`config.mk`:
```
export PLATFORM = asap7
export DESIGN_NAME = mux41_rr_arbiter_flat
export DESIGN_NICKNAME = d
export VERILOG_FILES = /design/src/rtl/mux41_rr_arbiter_if.sv /design/src/rtl/mux41_rr_arbiter.sv /design/src/flat_wrapper.sv
export SDC_FILE = /design/constraint.sdc
export NUM_CORES = 1
export LEC_CHECK = 0
export BUFFER_PORTS_ARGS = -buffer_cell BUFx2_ASAP7_75t_R
export CAP_MARGIN = 5
export CORE_UTILIZATION = 62
export CORNER = WC
export DETAILED_ROUTE_END_ITERATION = 12
export PLACE_DENSITY_LB_ADDON = 0.15
export REMOVE_ABC_BUFFERS = 1
export SLEW_MARGIN = 25
export SYNTH_ARGS = -nofsm -noshare
export SYNTH_HDL_FRONTEND = slang
export SYNTH_SLANG_ARGS = --single-unit
export TNS_END_PERCENT = 100
```
`constraint.sdc`:
```
# times in ps, capacitances in fF
create_clock -name clk -period 590 [get_ports clk]
set_input_delay 118 -clock clk [delete_from_list [all_inputs] [get_ports clk]]
set_output_delay 118 -clock clk [all_outputs]
set_load 0.5 [all_outputs]
```
`src/rtl/mux41_rr_arbiter_if.sv`:
```
// Request/grant bundle between the requesters and the mux41 arbiter.
// The arbiter takes the slave side; requesters drive through master.
interface mux41_rr_arbiter_if;
    logic [3:0] req;
    logic [3:0] gnt;
    logic [1:0] sel;
    logic       busy;
    logic       preempt;

    modport master (
        output req,
        input  gnt,
        input  sel,
        input  busy,
        input  preempt
    );

    modport slave (
        input  req,
        output gnt,
        output sel,
        output busy,
        output preempt
    );
endinterface

```
`src/rtl/mux41_rr_arbiter.sv`:
```
// Round-robin arbiter owning the select pair of a 4:1 mux, with hold limit.
// Define MUX41_ARB_PRIO0_EN to make requester 0 a non-preemptible priority port.
module mux41_rr_arbiter #(
    parameter int unsigned MAX_HOLD = 4
) (
    input logic                clk,
    input logic                rst_n,
    mux41_rr_arbiter_if.slave  bus
);

    typedef enum logic {
        IDLE,
        GRANT
    } state_e;

    localparam bit          HOLD_EN = (MAX_HOLD != 0);
    localparam int unsigned HOLD_LM = HOLD_EN ? MAX_HOLD - 1 : 0;
    localparam logic [7:0]  HOLD_LAST = HOLD_LM[7:0];

    state_e      state_q, state_d;
    logic [3:0]  gnt_q, gnt_d;
    logic [1:0]  sel_q, sel_d;
    logic        busy_q, busy_d;
    logic        preempt_q, preempt_d;
    logic [7:0]  hold_cnt_q, hold_cnt_d;
    logic [1:0]  last_owner_q, last_owner_d;

    logic [1:0]  winner;
    logic [1:0]  cand;
    logic        found;
    logic        expire;

    // Scan starting just after the last owner so every requester gets a turn.
    always_comb begin
        winner = last_owner_q;
        cand   = '0;
        found  = 1'b0;
        for (int k = 1; k <= 4; k++) begin
            cand = last_owner_q + k[1:0];
            if (!found && bus.req[cand]) begin
                winner = cand;
                found  = 1'b1;
            end
        end
`ifdef MUX41_ARB_PRIO0_EN
        if (bus.req[0]) begin
            winner = 2'd0;
        end
`endif
    end

`ifdef MUX41_ARB_PRIO0_EN
    assign expire = HOLD_EN && (hold_cnt_q == HOLD_LAST) && (sel_q != 2'd0);
`else
    assign expire = HOLD_EN && (hold_cnt_q == HOLD_LAST);
`endif

    always_comb begin
        state_d      = state_q;
        gnt_d        = gnt_q;
        sel_d        = sel_q;
        busy_d       = busy_q;
        preempt_d    = 1'b0;
        hold_cnt_d   = hold_cnt_q;
        last_owner_d = last_owner_q;
        unique case (state_q)
            IDLE: begin
                if (|bus.req) begin
                    state_d    = GRANT;
                    gnt_d      = 4'b0001 << winner;
                    sel_d      = winner;
                    busy_d     = 1'b1;
                    hold_cnt_d = 8'd0;
                end else begin
                    gnt_d  = 4'b0000;
                    busy_d = 1'b0;
                end
            end
            GRANT: begin
                // A request drop wins over expiry, so no preempt pulse then.
                if (!bus.req[sel_q] || expire) begin
                    state_d      = IDLE;
                    gnt_d        = 4'b0000;
                    busy_d       = 1'b0;
                    preempt_d    = bus.req[sel_q];
                    last_owner_d = sel_q;
                end else if (hold_cnt_q != 8'hFF) begin
                    hold_cnt_d = hold_cnt_q + 8'd1;
                end
            end
            default: begin
                state_d = IDLE;
            end
        endcase
    end

    always_ff @(posedge clk) begin
        if (!rst_n) begin
            state_q      <= IDLE;
            gnt_q        <= 4'b0000;
            sel_q        <= 2'b00;
            busy_q       <= 1'b0;
            preempt_q    <= 1'b0;
            hold_cnt_q   <= 8'd0;
            last_owner_q <= 2'd3;
        end else begin
            state_q      <= state_d;
            gnt_q        <= gnt_d;
            sel_q        <= sel_d;
            busy_q       <= busy_d;
            preempt_q    <= preempt_d;
            hold_cnt_q   <= hold_cnt_d;
            last_owner_q <= last_owner_d;
        end
    end

    assign bus.gnt     = gnt_q;
    assign bus.sel     = sel_q;
    assign bus.busy    = busy_q;
    assign bus.preempt = preempt_q;

endmodule

```
`src/flat_wrapper.sv`:
```
// flat-port wrapper written by rule: the top's interface ports become plain ports
module mux41_rr_arbiter_flat 
#(
    parameter int unsigned MAX_HOLD = 4
)
  (clk, rst_n, bus_req, bus_gnt, bus_sel, bus_busy, bus_preempt);
  mux41_rr_arbiter_if bus_i ();
  input logic clk;
  input logic rst_n;
  input wire logic [$bits(bus_i.req)-1:0] bus_req;
  output wire logic [$bits(bus_i.gnt)-1:0] bus_gnt;
  output wire logic [$bits(bus_i.sel)-1:0] bus_sel;
  output wire logic [$bits(bus_i.busy)-1:0] bus_busy;
  output wire logic [$bits(bus_i.preempt)-1:0] bus_preempt;
  assign bus_i.req = bus_req;
  assign bus_gnt = bus_i.gnt;
  assign bus_sel = bus_i.sel;
  assign bus_busy = bus_i.busy;
  assign bus_preempt = bus_i.preempt;
  mux41_rr_arbiter #(.MAX_HOLD(MAX_HOLD)) u_core (.clk(clk), .rst_n(rst_n), .bus(bus_i));
endmodule
```
`asap7_excerpts/config.mk`:
```
# Some lines of asap7/config.mk
# The design's config.mk overrides what is set with ?=.
export DONT_USE_CELLS          = *x1p*_ASAP7* *xp*_ASAP7*
export DONT_USE_CELLS          += SDF* ICG*
export PLACE_DENSITY ?= 0.60
export MIN_ROUTING_LAYER       ?= M2
export MIN_CLK_ROUTING_LAYER   ?= M4
export MAX_ROUTING_LAYER       ?= M7
```
`asap7_excerpts/tech.lef`:
```
# Some lines of asap7/lef/asap7_tech_1x_201209.lef
LAYER M1
  TYPE ROUTING ;
  DIRECTION VERTICAL ;
  PITCH 0.036 ;
  WIDTH 0.018 ;
END M1
LAYER M2
  TYPE ROUTING ;
  DIRECTION HORIZONTAL ;
  WIDTH 0.018 ;
  PITCH 0.045 0.036 ;
END M2
LAYER M3
  TYPE ROUTING ;
  DIRECTION VERTICAL ;
  PITCH 0.036 ;
  WIDTH 0.018 ;
END M3
LAYER M4
  TYPE ROUTING ;
  DIRECTION HORIZONTAL ;
  PITCH 0.048 ;
  WIDTH 0.024 ;
END M4
LAYER M5
  TYPE ROUTING ;
  DIRECTION VERTICAL ;
  PITCH 0.048 ;
  WIDTH 0.024 ;
END M5
LAYER M6
  TYPE ROUTING ;
  DIRECTION HORIZONTAL ;
  PITCH 0.064 ;
  WIDTH 0.032 ;
END M6
LAYER M7
  TYPE ROUTING ;
  DIRECTION VERTICAL ;
  PITCH 0.064 ;
  WIDTH 0.032 ;
  TYPE ROUTING ;
  DIRECTION VERTICAL ;
END M7
# Some lines of asap7/lef/asap7sc7p5t_28_R_1x_220121a.lef
SITE asap7sc7p5t
  CLASS CORE ;
  SIZE 0.054 BY 0.270 ;
END asap7sc7p5t
```
`asap7_excerpts/setRC.tcl`:
```
# Some lines of asap7/setRC.tcl
# Resistance in kohm and capacitance in fF, per um of wire. Final timing uses extracted values instead.
set_layer_rc -layer M2 -resistance 4.62311E-02 -capacitance 1.84542E-01
set_layer_rc -layer M3 -resistance 3.63251E-02 -capacitance 1.53955E-01
set_layer_rc -layer M4 -resistance 2.03083E-02 -capacitance 1.89434E-01
set_layer_rc -layer M5 -resistance 1.93005E-02 -capacitance 1.71593E-01
set_layer_rc -layer M6 -resistance 1.18619E-02 -capacitance 1.76146E-01
set_layer_rc -layer M7 -resistance 1.25311E-02 -capacitance 1.47030E-01
set_wire_rc -signal -resistance 3.23151E-02 -capacitance 1.73323E-01
set_wire_rc -clock -resistance 5.13971E-02 -capacitance 1.44549E-01
```
`asap7_excerpts/cells.lib`:
```
/* Excerpt of the cell library that the flow read, with its values unchanged. It holds, for a
   selection of cell families, the type with the most instances after synthesis of the first run.
   Some cells of the worst setup path after layout of the first run are included. Delay tables are
   given for some arcs of that path, cut to the rows and columns near its slews and loads. Of an
   arc's conditions, only those that set its delay on the path are kept. The other tables are
   samples, cut to their first index points. Units and nominal conditions, the same in each file,
   are given once. Other cells, attributes and tables are omitted. */
/* asap7/lib/NLDM/asap7sc7p5t_INVBUF_RVT_SS_nldm_220122.lib.gz */
library (asap7sc7p5t_INVBUF_RVT_SS_nldm_211120) {
  delay_model : table_lookup;
  capacitive_load_unit (1,ff);
  leakage_power_unit : "1pW";
  time_unit : "1ps";
  voltage_unit : "1V";
  input_threshold_pct_fall : 50;
  input_threshold_pct_rise : 50;
  nom_temperature : 100;
  nom_voltage : 0.63;
  output_threshold_pct_fall : 50;
  output_threshold_pct_rise : 50;
  slew_lower_threshold_pct_fall : 10;
  slew_lower_threshold_pct_rise : 10;
  slew_upper_threshold_pct_fall : 90;
  slew_upper_threshold_pct_rise : 90;
  operating_conditions (PVT_0P63V_100C) {
    process : 1;
    temperature : 100;
    voltage : 0.63;
  }
  cell (INVx1_ASAP7_75t_R) {
    area : 0.04374;
    leakage_power () {
      value : 707.158;
    }
    pin (Y) {
      direction : output;
      function : "!A";
    }
    pin (A) {
      direction : input;
      capacitance : 0.578766;
    }
  }
}
/* asap7/lib/NLDM/asap7sc7p5t_OA_RVT_SS_nldm_211120.lib.gz */
library (asap7sc7p5t_OA_RVT_SS_nldm_211120) {
  lu_table_template (delay_template_7x7_x1) {
    variable_1 : input_net_transition;
    variable_2 : total_output_net_capacitance;
  }
  cell (OA211x2_ASAP7_75t_R) {
    area : 0.11664;
    pin (Y) {
      direction : output;
      function : "(A1 * B * C) + (A2 * B * C)";
      timing () {
        related_pin : "B";
        timing_sense : positive_unate;
        timing_type : combinational;
        when : "(A1 * !A2 * C)";
        cell_fall (delay_template_7x7_x1) {
          index_1 ("10, 20, 40");
          index_2 ("1.44, 2.88, 5.76, 11.52");
          values ( \
            "54.1305, 60.556, 70.6417, 87.2095", \
            "57.3654, 63.7964, 73.8898, 90.4312", \
            "64.431, 70.8505, 80.9167, 97.4909" \
          );
        }
      }
    }
    pin (A1) {
      direction : input;
      capacitance : 0.452518;
    }
    pin (A2) {
      direction : input;
      capacitance : 0.481403;
    }
    pin (B) {
      direction : input;
      capacitance : 0.364942;
    }
    pin (C) {
      direction : input;
      capacitance : 0.375156;
    }
  }
  cell (OA21x2_ASAP7_75t_R) {
    area : 0.10206;
    leakage_power () {
      value : 2495.68;
    }
    pin (Y) {
      direction : output;
      function : "(A1 * B) + (A2 * B)";
    }
    pin (A1) {
      direction : input;
      capacitance : 0.513005;
    }
    pin (A2) {
      direction : input;
      capacitance : 0.542924;
    }
    pin (B) {
      direction : input;
      capacitance : 0.531608;
    }
  }
}
/* asap7/lib/NLDM/asap7sc7p5t_SEQ_RVT_SS_nldm_220123.lib */
library (asap7sc7p5t_SEQ_RVT_SS_nldm_220123) {
  lu_table_template (delay_template_7x7) {
    variable_1 : input_net_transition;
    variable_2 : total_output_net_capacitance;
  }
  power_lut_template (passive_power_template_7x1) {
    variable_1 : input_transition_time;
  }
  cell (DFFHQNx1_ASAP7_75t_R) {
    area : 0.2916;
    leakage_power () {
      value : 3148.24;
    }
    pin (QN) {
      direction : output;
      function : "IQN";
      timing () {
        related_pin : "CLK";
        timing_sense : non_unate;
        timing_type : rising_edge;
        cell_rise (delay_template_7x7) {
          index_1 ("40, 80, 160");
          index_2 ("2.88, 5.76, 11.52");
          values ( \
            "101.323, 122.435, 160.434", \
            "111.686, 132.8, 170.79", \
            "126.389, 147.51, 185.513" \
          );
        }
      }
    }
    pin (CLK) {
      direction : input;
      capacitance : 0.446638;
      internal_power () {
        when : "(!D * !QN)";
        fall_power (passive_power_template_7x1) {
          index_1 ("5, 10");
          values ( \
            "0.451302, 0.449199" \
          );
        }
      }
    }
    pin (D) {
      direction : input;
      capacitance : 0.524726;
    }
    ff (IQN,IQNN) {
      clocked_on : "CLK";
      next_state : "!D";
    }
  }
}
/* asap7/lib/NLDM/asap7sc7p5t_SIMPLE_RVT_SS_nldm_211120.lib.gz */
library (asap7sc7p5t_SIMPLE_RVT_SS_nldm_211120) {
  lu_table_template (delay_template_7x7_x1) {
    variable_1 : input_net_transition;
    variable_2 : total_output_net_capacitance;
  }
  cell (AND2x2_ASAP7_75t_R) {
    area : 0.08748;
    pin (Y) {
      direction : output;
      function : "(A * B)";
      timing () {
        related_pin : "B";
        timing_sense : positive_unate;
        timing_type : combinational;
        cell_rise (delay_template_7x7_x1) {
          index_1 ("10, 20");
          index_2 ("1.44, 2.88, 5.76");
          values ( \
            "29.6422, 35.3243, 45.3045", \
            "32.8624, 38.5289, 48.544" \
          );
        }
      }
    }
    pin (A) {
      direction : input;
      capacitance : 0.447496;
    }
    pin (B) {
      direction : input;
      capacitance : 0.490388;
    }
  }
  cell (AND3x1_ASAP7_75t_R) {
    area : 0.08748;
    leakage_power () {
      value : 1507.8;
    }
    pin (Y) {
      direction : output;
      function : "(A * B * C)";
    }
    pin (A) {
      direction : input;
      capacitance : 0.548668;
    }
    pin (B) {
      direction : input;
      capacitance : 0.511133;
    }
    pin (C) {
      direction : input;
      capacitance : 0.510343;
    }
  }
  cell (NAND2x1_ASAP7_75t_R) {
    area : 0.08748;
    pin (Y) {
      direction : output;
      function : "(!A) + (!B)";
      timing () {
        related_pin : "A";
        timing_sense : negative_unate;
        timing_type : combinational;
        cell_fall (delay_template_7x7_x1) {
          index_1 ("80, 160");
          index_2 ("0.72, 1.44");
          values ( \
            "23.3257, 28.7459", \
            "28.8695, 36.6375" \
          );
        }
      }
    }
    pin (A) {
      direction : input;
      capacitance : 0.924899;
    }
    pin (B) {
      direction : input;
      capacitance : 0.924444;
    }
  }
  cell (NOR2x1_ASAP7_75t_R) {
    area : 0.08748;
    leakage_power () {
      value : 1352.53;
    }
    pin (Y) {
      direction : output;
      function : "(!A * !B)";
    }
    pin (A) {
      direction : input;
      capacitance : 0.940205;
    }
    pin (B) {
      direction : input;
      capacitance : 0.955654;
    }
  }
  cell (OR5x2_ASAP7_75t_R) {
    area : 0.13122;
    pin (Y) {
      direction : output;
      function : "(A) + (B) + (C) + (D) + (E)";
      timing () {
        related_pin : "C";
        timing_sense : positive_unate;
        timing_type : combinational;
        cell_fall (delay_template_7x7_x1) {
          index_1 ("40, 80");
          index_2 ("1.44, 2.88");
          values ( \
            "89.5455, 97.707", \
            "96.1683, 104.304" \
          );
        }
      }
    }
    pin (A) {
      direction : input;
      capacitance : 0.482378;
    }
    pin (B) {
      direction : input;
      capacitance : 0.432073;
    }
    pin (C) {
      direction : input;
      capacitance : 0.430421;
    }
    pin (D) {
      direction : input;
      capacitance : 0.432765;
    }
    pin (E) {
      direction : input;
      capacitance : 0.470521;
    }
  }
}
```
Cells and area after synthesis of the first run, for the excerpt's cell types
- cells by type (cell type ; number ; area (um^2)):
    DFFHQNx1 ; 19 ; 5.540
    INVx1 ; 16 ; 0.700
    NOR2x1 ; 11 ; 0.962
    OA21x2 ; 9 ; 0.919
    AND3x1 ; 9 ; 0.787
    OA211x2 ; 6 ; 0.700
    AND2x2 ; 6 ; 0.525
    NAND2x1 ; 5 ; 0.437
    OR5x2 ; 2 ; 0.262
    other types (19) ; 45 ; 5.249
    total ; 128 ; 16.082

Slew, load and delay along the final worst setup path of the first run
Extracted parasitics: loads include the wires, and delays are computed at the effective capacitance, not at the whole load.
- kind: register to register
- launch clock arrival: 67.6 ps
- arcs (cell type ; timing arc ; edges ; wire delay to the input (ps) ; slew at the input (ps) ; fanout ; output load (fF) ; arc delay (ps)):
    DFFHQNx1 ; CLK->QN ; rise->rise ; 0.0 ; 51.2 ; 6 ; 4.88 ; 118.4
    NAND2x1 ; A->Y ; rise->fall ; 1.0 ; 89.1 ; 1 ; 0.52 ; 22.4
    OA211x2 ; B->Y ; fall->fall ; 0.1 ; 19.6 ; 6 ; 4.63 ; 69.6
    OR5x2 ; C->Y ; fall->fall ; 0.4 ; 41.8 ; 2 ; 1.87 ; 92.3
    XOR2x2 ; B->Y ; fall->rise ; 0.1 ; 34.7 ; 1 ; 0.58 ; 54.6
    AND2x2 ; B->Y ; rise->rise ; 0.1 ; 15.3 ; 1 ; 0.59 ; 28.0
- arrival time: 454.5 ps
- required time: 639.4 ps
- slack: 184.9 ps

==> results of run 1 <==
==> per-layer routing <==
metal  part of all wire [%]  vias to the layer above  wire length (µm)
M2                       43                      582               102
M6                        0                        0                 0
M7                        0                        -                 0
M4                      7.1                       11                17
M5                      3.3                        0                 8
M3                       46                       54               111
M1                        -                      463                 -
==> power by group through the flow <==
stage	clock network (mW)	registers (mW)	logic, mW
after CTS	0.0192	0.0351	0.0173
final	0.0189	0.0351	0.0172
after global routing	0.0200	0.0353	0.0183
after detailed placement	0	0.0364	0.0172
after floorplan	0	0.0361	0.0138
after global placement	0	0.0364	0.0171
==> Yosys cell counts, types with 4 or more instances <==
cell type	n	area share, %
OAI21x1	7	5.1
AND3x1	9	4.9
NAND2x1	5	2.7
OA211x2	6	4.4
AND2x2	6	3.3
NOR2x1	11	6.0
OA21x2	9	5.7
AO21x1	4	2.2
OR3x1	8	4.4
INVx1	16	4.4
DFFHQNx1	19	34
==> worst max-delay path: cells and delay by family, from the launching register on <==
kind	cells	cell delay, ps
AOI/OAI and AO/OA	1	70
xor gates and xnor gates	1	55
DFF	1	118
and+or+nand+nor	3	143
==> worst paths after layout <==
kind / to / slack (ps) / depth (start not counted)
hold / removal: u_core.last_owner_q[1] / 78 / 2
setup reg to reg: u_core.hold_cnt_q[1] / 185 / 5
hold reg to reg: u_core.hold_cnt_q[7] / 91 / 1
setup / recovery: u_core.hold_cnt_q[1] / 185 / 5
==> layout make-up <==
type,count,area (µm²),share of cell area (%)
well taps,36,1.05,5.89
flip-flops and latches,19,5.54,31.1
repair buffers,13,0.948,5.32
clock buffers,4,0.423,2.37
inverters,17,0.787,4.42
multi-input cells,86,9.07,50.9
==> logic make-up after synthesis <==
group	after synthesis	synth area share, %
AO/OA/AOI/OAI	35	26.7
flip-flops	19	34.5
AND/OR/NAND/NOR	50	28.6
XOR/XNOR	1	0.997
buffers and inverters	23	9.16
==> sequential cells by signal, summed over array words and instances, names as in the netlist <==
name / flops
u_core.bus.busy: 1
u_core.bus.gnt: 4
u_core.bus.preempt: 1
u_core.bus.sel: 2
u_core.hold_cnt_q: 8
u_core.last_owner_q: 2
u_core.state_q: 1
==> per-stage QoR <==
stage                     power, mW  util, %  cell area, µm²  hold slack (ps)
after global placement       0.0534     71.3            17.4             91.2
final                        0.0712     73.0            17.8             78.0
after global routing         0.0736     73.0            17.8             77.2
after detailed placement     0.0536     71.3            17.4             92.1
after floorplan              0.0498        -            15.4             86.7
after CTS                    0.0716     73.0            17.8             77.1
==> impl_metrics.tcl, run 1 <==
set metrics [dict create \
    clockBufferDepth 2 \
    drive_gt1_share_pct 36.0 \
    grt_pass1_wl_um 433 \
    setup_ws_ps 185 \
    critical_path.cell_chain "NAND2x1 > OA211x2 > OR5x2 > XOR2x2 > AND2x2" \
    p_seq_share_pct 49.3 \
    rsz0062_at_grt "no" \
    ys.flop_type "DFFHQNx1" \
    cts_tree "done" \
    via_count 1110 \
    tns_ps 0 \
    root_buffer "BUFx2" \
    slowest_stage "DFFHQNx1" \
    grt_busiest_layer "M2" \
    required_ps 639 \
    power.net_switching_uw 20.2 \
    dr.pass1.iters 2 \
    clkSlewWorstSetupHoldPaths_ps 51 \
    via_per_inst 6.34 \
    syn_area_per_cell_um2 0.126 \
    fin_nets 146 \
    track_usage_pct 6.65 \
    startpoint "u_core.bus.sel[1]" \
    switching_share_pct 28.3 \
    first_iter_violations 33 \
    cts_buffers 3 \
    leakage_nw 213 \
    wire_per_inst_um 1.37 \
    r2r_start "u_core.bus.sel[1]" \
    ys_seq_elements 19 \
    relSlewSlack_pct 72.2 \
    n_fill_cell 132 \
    internal-power_uw 50.8 \
    cap_viol_max_count 0 \
    post_cts_resized 0 \
    die_area_um2 50.3 \
    gp_congestion 0.506 \
    min_from "rst_n" \
    drc 0 \
    setup_viol 0 \
    io_buffers 13 \
    synthDistinctLibCells 28 \
    p_comb_share_pct 24.2 \
    initial_core_util_pct 65.9 \
    syn_to_final_growth_pct 10.8 \
    yosysSeqAreaShare_pct 34.5 \
    ir_drop_v 0.00211 \
    dp_cells 171 \
    power_density_mw_per_mm2 4000 \
    yosysWarnings 1 \
    worst_path_largest_cell_delay_ps 118 \
    grt-ovfl-total 0 \
    cp-start-kind "flip-flop" \
    dp_slack_ps 150 \
    status "completed" \
    die-height_um 7.09 \
    fmax_ghz 2.47 \
    fin_cells 175 \
    finClkSkew_ps 6.09 \
    hp-class "in -> reg" \
    post-route-min-period_ps 405 \
    totalWireLength_um 240 \
    clock-sinks 19 \
    postSynthCellCount 128 \
    hold_viol_final 0 \
    grt_max_degree 12 \
    num_rows 18 \
    layout_commonest_cell "DFFHQNx1" \
    postCtsSetupBuffers 0 \
    worst_ep_arrival_time_ps 455 \
    clockPowerShare_pct 26.5 \
    cts_max_level 1 \
    dp_hpwl_um 191 \
    clk_latency_ps 68 \
    ioPinCount 14 \
    path_max_fanout 6 \
    globalRoutem3Util_pct 12.0 \
    tightest_slew_ps 89.1 \
    coreArea_um2 24.4 \
    grt_pass1_vias 1030 \
    critPathKind "reg -> reg" \
    grt_use_m2_pct 15.6 \
    drv_slew 0 \
    antenna_left 0 \
    insertedDiodeCount 0 \
    endpoint_kind "flip-flop" \
    cts-hold-fix-buffers 0 \
    most-common-layout-cells "DFFHQNx1 (19), INVx1 (16), BUFx2 (16)" \
    netlist_area_um2 16.1 \
    die_w_um 7.09 \
    use_m4_pct 2.17 \
    async_reset_ff_share_pct 0 \
    period_share_pct 68.7 \
]
No activity file was read; power rests on OpenSTA's default activity.
==> run 2, diff against run 1 <==
--- a/config.mk
+++ b/config.mk
@@ -5,9 +5,10 @@
 export SDC_FILE = /design/constraint.sdc
 export NUM_CORES = 1
 export LEC_CHECK = 0
+export ABC_AREA = 1
 export BUFFER_PORTS_ARGS = -buffer_cell BUFx2_ASAP7_75t_R
 export CAP_MARGIN = 5
-export CORE_UTILIZATION = 62
+export CORE_UTILIZATION = 53
 export CORNER = WC
 export DETAILED_ROUTE_END_ITERATION = 12
 export PLACE_DENSITY_LB_ADDON = 0.15
==> constraint.sdc (replaced) <==
# times in ps, capacitances in fF
create_clock -name clk -period 360 [get_ports clk]
set_input_delay 72 -clock clk [delete_from_list [all_inputs] [get_ports clk]]
set_output_delay 72 -clock clk [all_outputs]
set_load 0.5 [all_outputs]
==> impl_metrics.tcl, run 2 <==
set metrics [dict create \
    fmax_ghz 2.76 \
    tightest_slew_ps 156 \
    grt_pass1_vias 1426 \
    dp_slack_ps -3.63 \
    period_share_pct 101 \
    wire_per_inst_um 1.30 \
    via_count 1435 \
    worst_ep_arrival_time_ps 413 \
    cp-start-kind "flip-flop" \
    syn_to_final_growth_pct 23.1 \
    path_max_fanout 5 \
    synth_top_area_share_pct 27.3 \
    min_from "rst_n" \
    placed_area_um2 24.1 \
    cap_viol_max_count 0 \
    clockBufferDepth 2 \
    required_ps 410 \
    netlist_area_um2 20.3 \
    cts_buffers 3 \
    finClkSkew_ps 5.74 \
    setup_ws_ps -2.75 \
    io_buffers 13 \
    die_area_um2 67.0 \
    yosysWarnings 1 \
    ys_seq_elements 19 \
    hp-class "in -> reg" \
    fin_cells 259 \
    largest_reg_flops 8 \
    hold_viol_final 0 \
    antenna_left 0 \
    hold_path_end "u_core.last_owner_q[0]" \
    r2r_start "u_core.bus.sel[0]" \
    async_reset_ff_share_pct 0 \
    rsz0062_at_grt "yes" \
    drv_slew 0 \
    status "complete, but fails checks" \
    totalWireLength_um 336 \
    num_rows 22 \
    reg2reg_slack_ps -3 \
    clk_latency_ps 69 \
    die_w_um 8.19 \
    n_fill_cell 197 \
    most-common-layout-cells "BUFx2 (43), NAND2x1 (31), INVx1 (23)" \
    syn_area_per_cell_um2 0.119 \
    power_density_mw_per_mm2 5280 \
    final_cell_area_um2 25.0 \
    clock-sinks 19 \
    yosys-top-cells-count "NAND2x1 (33), INVx1 (24), AOI21x1 (19), DFFHQNx1 (19), NOR2x1 (14)" \
    ir_drop_v 0.00174 \
    root_buffer "BUFx2" \
    reg2reg_depth 10 \
    drc 0 \
    netlist_top_cells_area "DFFHQNx1 (27%), NAND2x1 (14%), AOI21x1 (11%)" \
    setup_viol 1 \
    critPathKind "reg -> reg" \
    coreArea_um2 36.6 \
    dp_hpwl_um 283 \
    initial_core_util_pct 55.5 \
    tns_ps -2.75 \
    relSlewSlack_pct 51.2 \
    gp_congestion 0.542 \
    post-route-min-period_ps 363 \
    dr.pass1.iters 3 \
    insertedDiodeCount 0 \
    dp_cells 251 \
    first_iter_violations 12 \
    r2r_end "u_core.bus.busy" \
    grt_pass1_wl_um 589 \
    hold_slack_ps 27.3 \
    violations "negative setup slack" \
    fin_nets 222 \
    postSynthCellCount 170 \
    via_per_inst 5.54 \
    cts-hold-fix-buffers 0 \
    min_path_cells 2 \
    die-height_um 8.19 \
    yosysSeqAreaShare_pct 27.3 \
    layout_commonest_cell "BUFx2" \
    ys.flop_type "DFFHQNx1" \
    largest_register "u_core.hold_cnt_q" \
    track_usage_pct 6.75 \
    grt_max_degree 11 \
    synthDistinctLibCells 27 \
    yosysMostFrequentCell "NAND2x1" \
    cts_max_level 1 \
    grt-ovfl-total 0 \
    synth_top_area_cell "DFFHQNx1" \
    clkSlewWorstSetupHoldPaths_ps 53 \
    ioPinCount 14 \
    cts_tree "done" \
    leakage_nw 307 \
    drive_gt1_share_pct 38.6 \
    endpoint_kind "flip-flop" \
]
## run 2: what timing repair did
action	in CTS	in global routing
setup buffers	2	2
resized for setup	4	1
pin swaps	4	2
setup endpoints to repair	8	14
## run 2: cell type report
| cell class | count | area [µm²] | share of cell area (%) |
|---|---|---|---|
| clock buffer | 4 | 0.292 | 1.17 |
| timing repair buffer | 47 | 3.83 | 15.4 |
| inverter | 30 | 1.59 | 6.37 |
| multi-input combinational | 115 | 12.4 | 49.8 |
| tap | 44 | 1.28 | 5.14 |
| sequential | 19 | 5.54 | 22.2 |
## run 2: worst max-delay path, cell delays in order (launching register included)
cell	delay [ps]
DFFHQNx1	96
BUFx6f	42
INVx8	15
NAND2x2	12
AOI21x1	26
NOR2x2	25
NOR2x2	21
AOI21x1	23
BUFx6f	33
NOR2x2	13
OA21x2	35
## run 2: cell families after synthesis
logic type	share of synthesized area, %
AND/OR/NAND/NOR	33.9
AO/OA/AOI/OAI	25.2
buffers and inverters	12.0
flip-flops	27.3
XOR/XNOR	1.58
## run 2: worst max-delay path by stage
stage | start | to | slack, ps | cells past startpoint
3_3_place_gp | bus_req[1] | u_core.hold_cnt_q[2] | 3 | 10
6_report | u_core.bus.sel[0] | u_core.bus.busy | -3 | 10
4_1_cts | u_core.bus.sel[0] | u_core.bus.busy | -0.1 | 10
3_5_place_dp | u_core.bus.sel[0] | u_core.hold_cnt_q[4] | -4 | 10
2_1_floorplan | u_core.hold_cnt_q[2] | u_core.hold_cnt_q[0] | -58 | 7
5_1_grt | u_core.bus.sel[0] | u_core.bus.busy | -13 | 10
## run 2: report_power, final
| part | total [mW] | switching [mW] | leakage, nW | internal [mW] |
|---|---|---|---|---|
| clock network | 0.0244 | 0.0156 | 3.77 | 0.00882 |
| registers | 0.0572 | 0.00309 | 51.5 | 0.0541 |
| logic | 0.0502 | 0.0280 | 252 | 0.0219 |
| total | 0.132 | 0.0467 | 307 | 0.0849 |
## run 2: routing by layer
metal	routed length [µm]	track usage [%]	vias up
M6	0	0	0
M1	-	-	621
M5	10	2.26	0
M7	0	0	-
M2	148	16.1	765
M4	19	1.72	12
M3	158	12.9	37
## run 2: per-stage QoR
step           utilization, %  power [mW]
2_1_floorplan               -      0.0913
3_3_place_gp             65.9       0.106
3_5_place_dp             65.9       0.107
4_1_cts                  67.8       0.132
5_1_grt                  68.3       0.136
6_report                 68.3       0.132
==> run 3, diff against run 2 <==
--- a/config.mk
+++ b/config.mk
@@ -13,6 +13,7 @@
 export DETAILED_ROUTE_END_ITERATION = 12
 export PLACE_DENSITY_LB_ADDON = 0.15
 export REMOVE_ABC_BUFFERS = 1
+export SKIP_CTS_REPAIR_TIMING = 1
 export SLEW_MARGIN = 25
 export SYNTH_ARGS = -nofsm -noshare
 export SYNTH_HDL_FRONTEND = slang
==> impl_metrics.tcl, run 3 (same netlist as run 2, synthesis figures left out) <==
set metrics [dict create \
    clockBufferDepth 2 \
    hp-class "in -> reg" \
    clkSlewWorstSetupHoldPaths_ps 53 \
    worst_ep_arrival_time_ps 413 \
    power_density_mw_per_mm2 5290 \
    largest_register "u_core.hold_cnt_q" \
    drv_slew 0 \
    cts_max_level 1 \
    gp_congestion 0.542 \
    rsz0062_at_grt "yes" \
    grt_pass1_vias 1432 \
    die_w_um 8.19 \
    ioPinCount 14 \
    die-height_um 8.19 \
    hold_viol_final 0 \
    dp_hpwl_um 283 \
    r2r_start "u_core.bus.sel[0]" \
    dr.pass1.iters 3 \
    totalWireLength_um 335 \
    drc 0 \
    cp_common_cell "NOR2x2" \
    violations "negative setup slack" \
    finClkSkew_ps 5.91 \
    grt_max_degree 11 \
    layout_commonest_cell "BUFx2" \
    min_from "rst_n" \
    slowest_stage "DFFHQNx1" \
    tightest_slew_ps 157 \
    most-common-layout-cells "BUFx2 (41), NAND2x1 (31), INVx1 (23)" \
    dp_slack_ps -3.63 \
    endpoint_kind "flip-flop" \
    cts_buffers 3 \
    initial_core_util_pct 55.5 \
    fin_nets 219 \
    first_iter_violations 13 \
    hold_path_end "u_core.last_owner_q[0]" \
    setup_viol 3 \
    routed-wl-m3_um 158 \
    r2r_end "u_core.bus.busy" \
    required_ps 410 \
    period_share_pct 101 \
    critPathKind "reg -> reg" \
    setup_ws_ps -2.28 \
    leakage_nw 303 \
    antenna_left 0 \
    drive_gt1_share_pct 37.7 \
    reg2reg_depth 10 \
    report.power.total_uw 131 \
    clk_latency_ps 69 \
    grt-ovfl-total 0 \
    via_count 1412 \
    fmax_ghz 2.76 \
    critical_path.cell_chain "BUFx6f > INVx8 > NAND2x2 > AOI21x1 > NOR2x2 > NOR2x2 > AOI21x1 > BUFx6f > NOR2x2 > OA21x2" \
    status "complete, but fails checks" \
    post-route-min-period_ps 362 \
    via_per_inst 5.52 \
    m2_length_um 150 \
    reg2reg_slack_ps -2 \
    num_rows 22 \
    track_usage_pct 6.76 \
    worst_path_largest_cell_delay_ps 96 \
    coreArea_um2 36.6 \
    ir_drop_v 0.00174 \
    root_buffer "BUFx2" \
    grt_pass1_wl_um 592 \
    relSlewSlack_pct 51.1 \
    io_buffers 13 \
    cap_viol_max_count 0 \
    cp-start-kind "flip-flop" \
    cts_tree "done" \
    min_path_cells 2 \
    die_area_um2 67.0 \
    path_max_fanout 5 \
    largest_reg_flops 8 \
    syn_to_final_growth_pct 21.9 \
    wl_m4_um 15 \
    insertedDiodeCount 0 \
    wire_per_inst_um 1.31 \
    clock-sinks 19 \
]
-- run 3: worst max-delay path by stage --
stage,slack (ps),cells past startpoint,endpoint,start
2_1_floorplan,-58,7,u_core.hold_cnt_q[0],u_core.hold_cnt_q[2]
3_3_place_gp,3,10,u_core.hold_cnt_q[2],bus_req[1]
3_5_place_dp,-4,10,u_core.hold_cnt_q[4],u_core.bus.sel[0]
4_1_cts,-12,10,u_core.hold_cnt_q[4],u_core.bus.sel[0]
5_1_grt,-14,10,u_core.bus.busy,u_core.bus.sel[0]
6_report,-2,10,u_core.bus.busy,u_core.bus.sel[0]
-- run 3: stage by stage --
stage / cell area [µm²] / hold slack [ps] / setup TNS (ps) / cells / utilization, %
floorplan: 19.4 / 67.3 / -523 / 164 / -
global placement: 24.1 / 101 / 0 / 251 / 65.9
detailed placement: 24.1 / 102 / -15.3 / 251 / 65.9
CTS: 24.4 / 27.3 / -76.3 / 255 / 66.7
global route: 24.7 / 27.1 / -134 / 256 / 67.6
finish: 24.7 / 26.5 / -2.75 / 256 / 67.6
-- run 3: area by class of cell --
cell class | count | area (µm²)
flip-flops and latches | 19 | 5.54
repair buffers | 44 | 3.60
inverters | 30 | 1.59
fillers | 200 | 11.8
well taps | 44 | 1.28
multi-input cells | 115 | 12.4
clock buffers | 4 | 0.292
-- run 3: worst max-delay path, delay by kind of cell (launching register included) --
family	cells	cell delay, ps
buf+inv	3	90
compound gates	3	83
flops	1	96
simple gates	4	71
-- run 3: layer usage --
layer  global-route usage, %  share of wire, %  vias up
M7                         0                 0        -
M6                         0                 0        0
M5                      2.26               3.0        0
M4                      1.72               4.5       12
M3                      13.0                47       36
M2                      16.1                45      749
M1                         -                 -      615
-- run 3: where the power goes --
group          total (mW)  internal [mW]  switching (mW)
logic              0.0492         0.0211          0.0279
registers          0.0573         0.0541         0.00310
clock network      0.0244        0.00882          0.0156
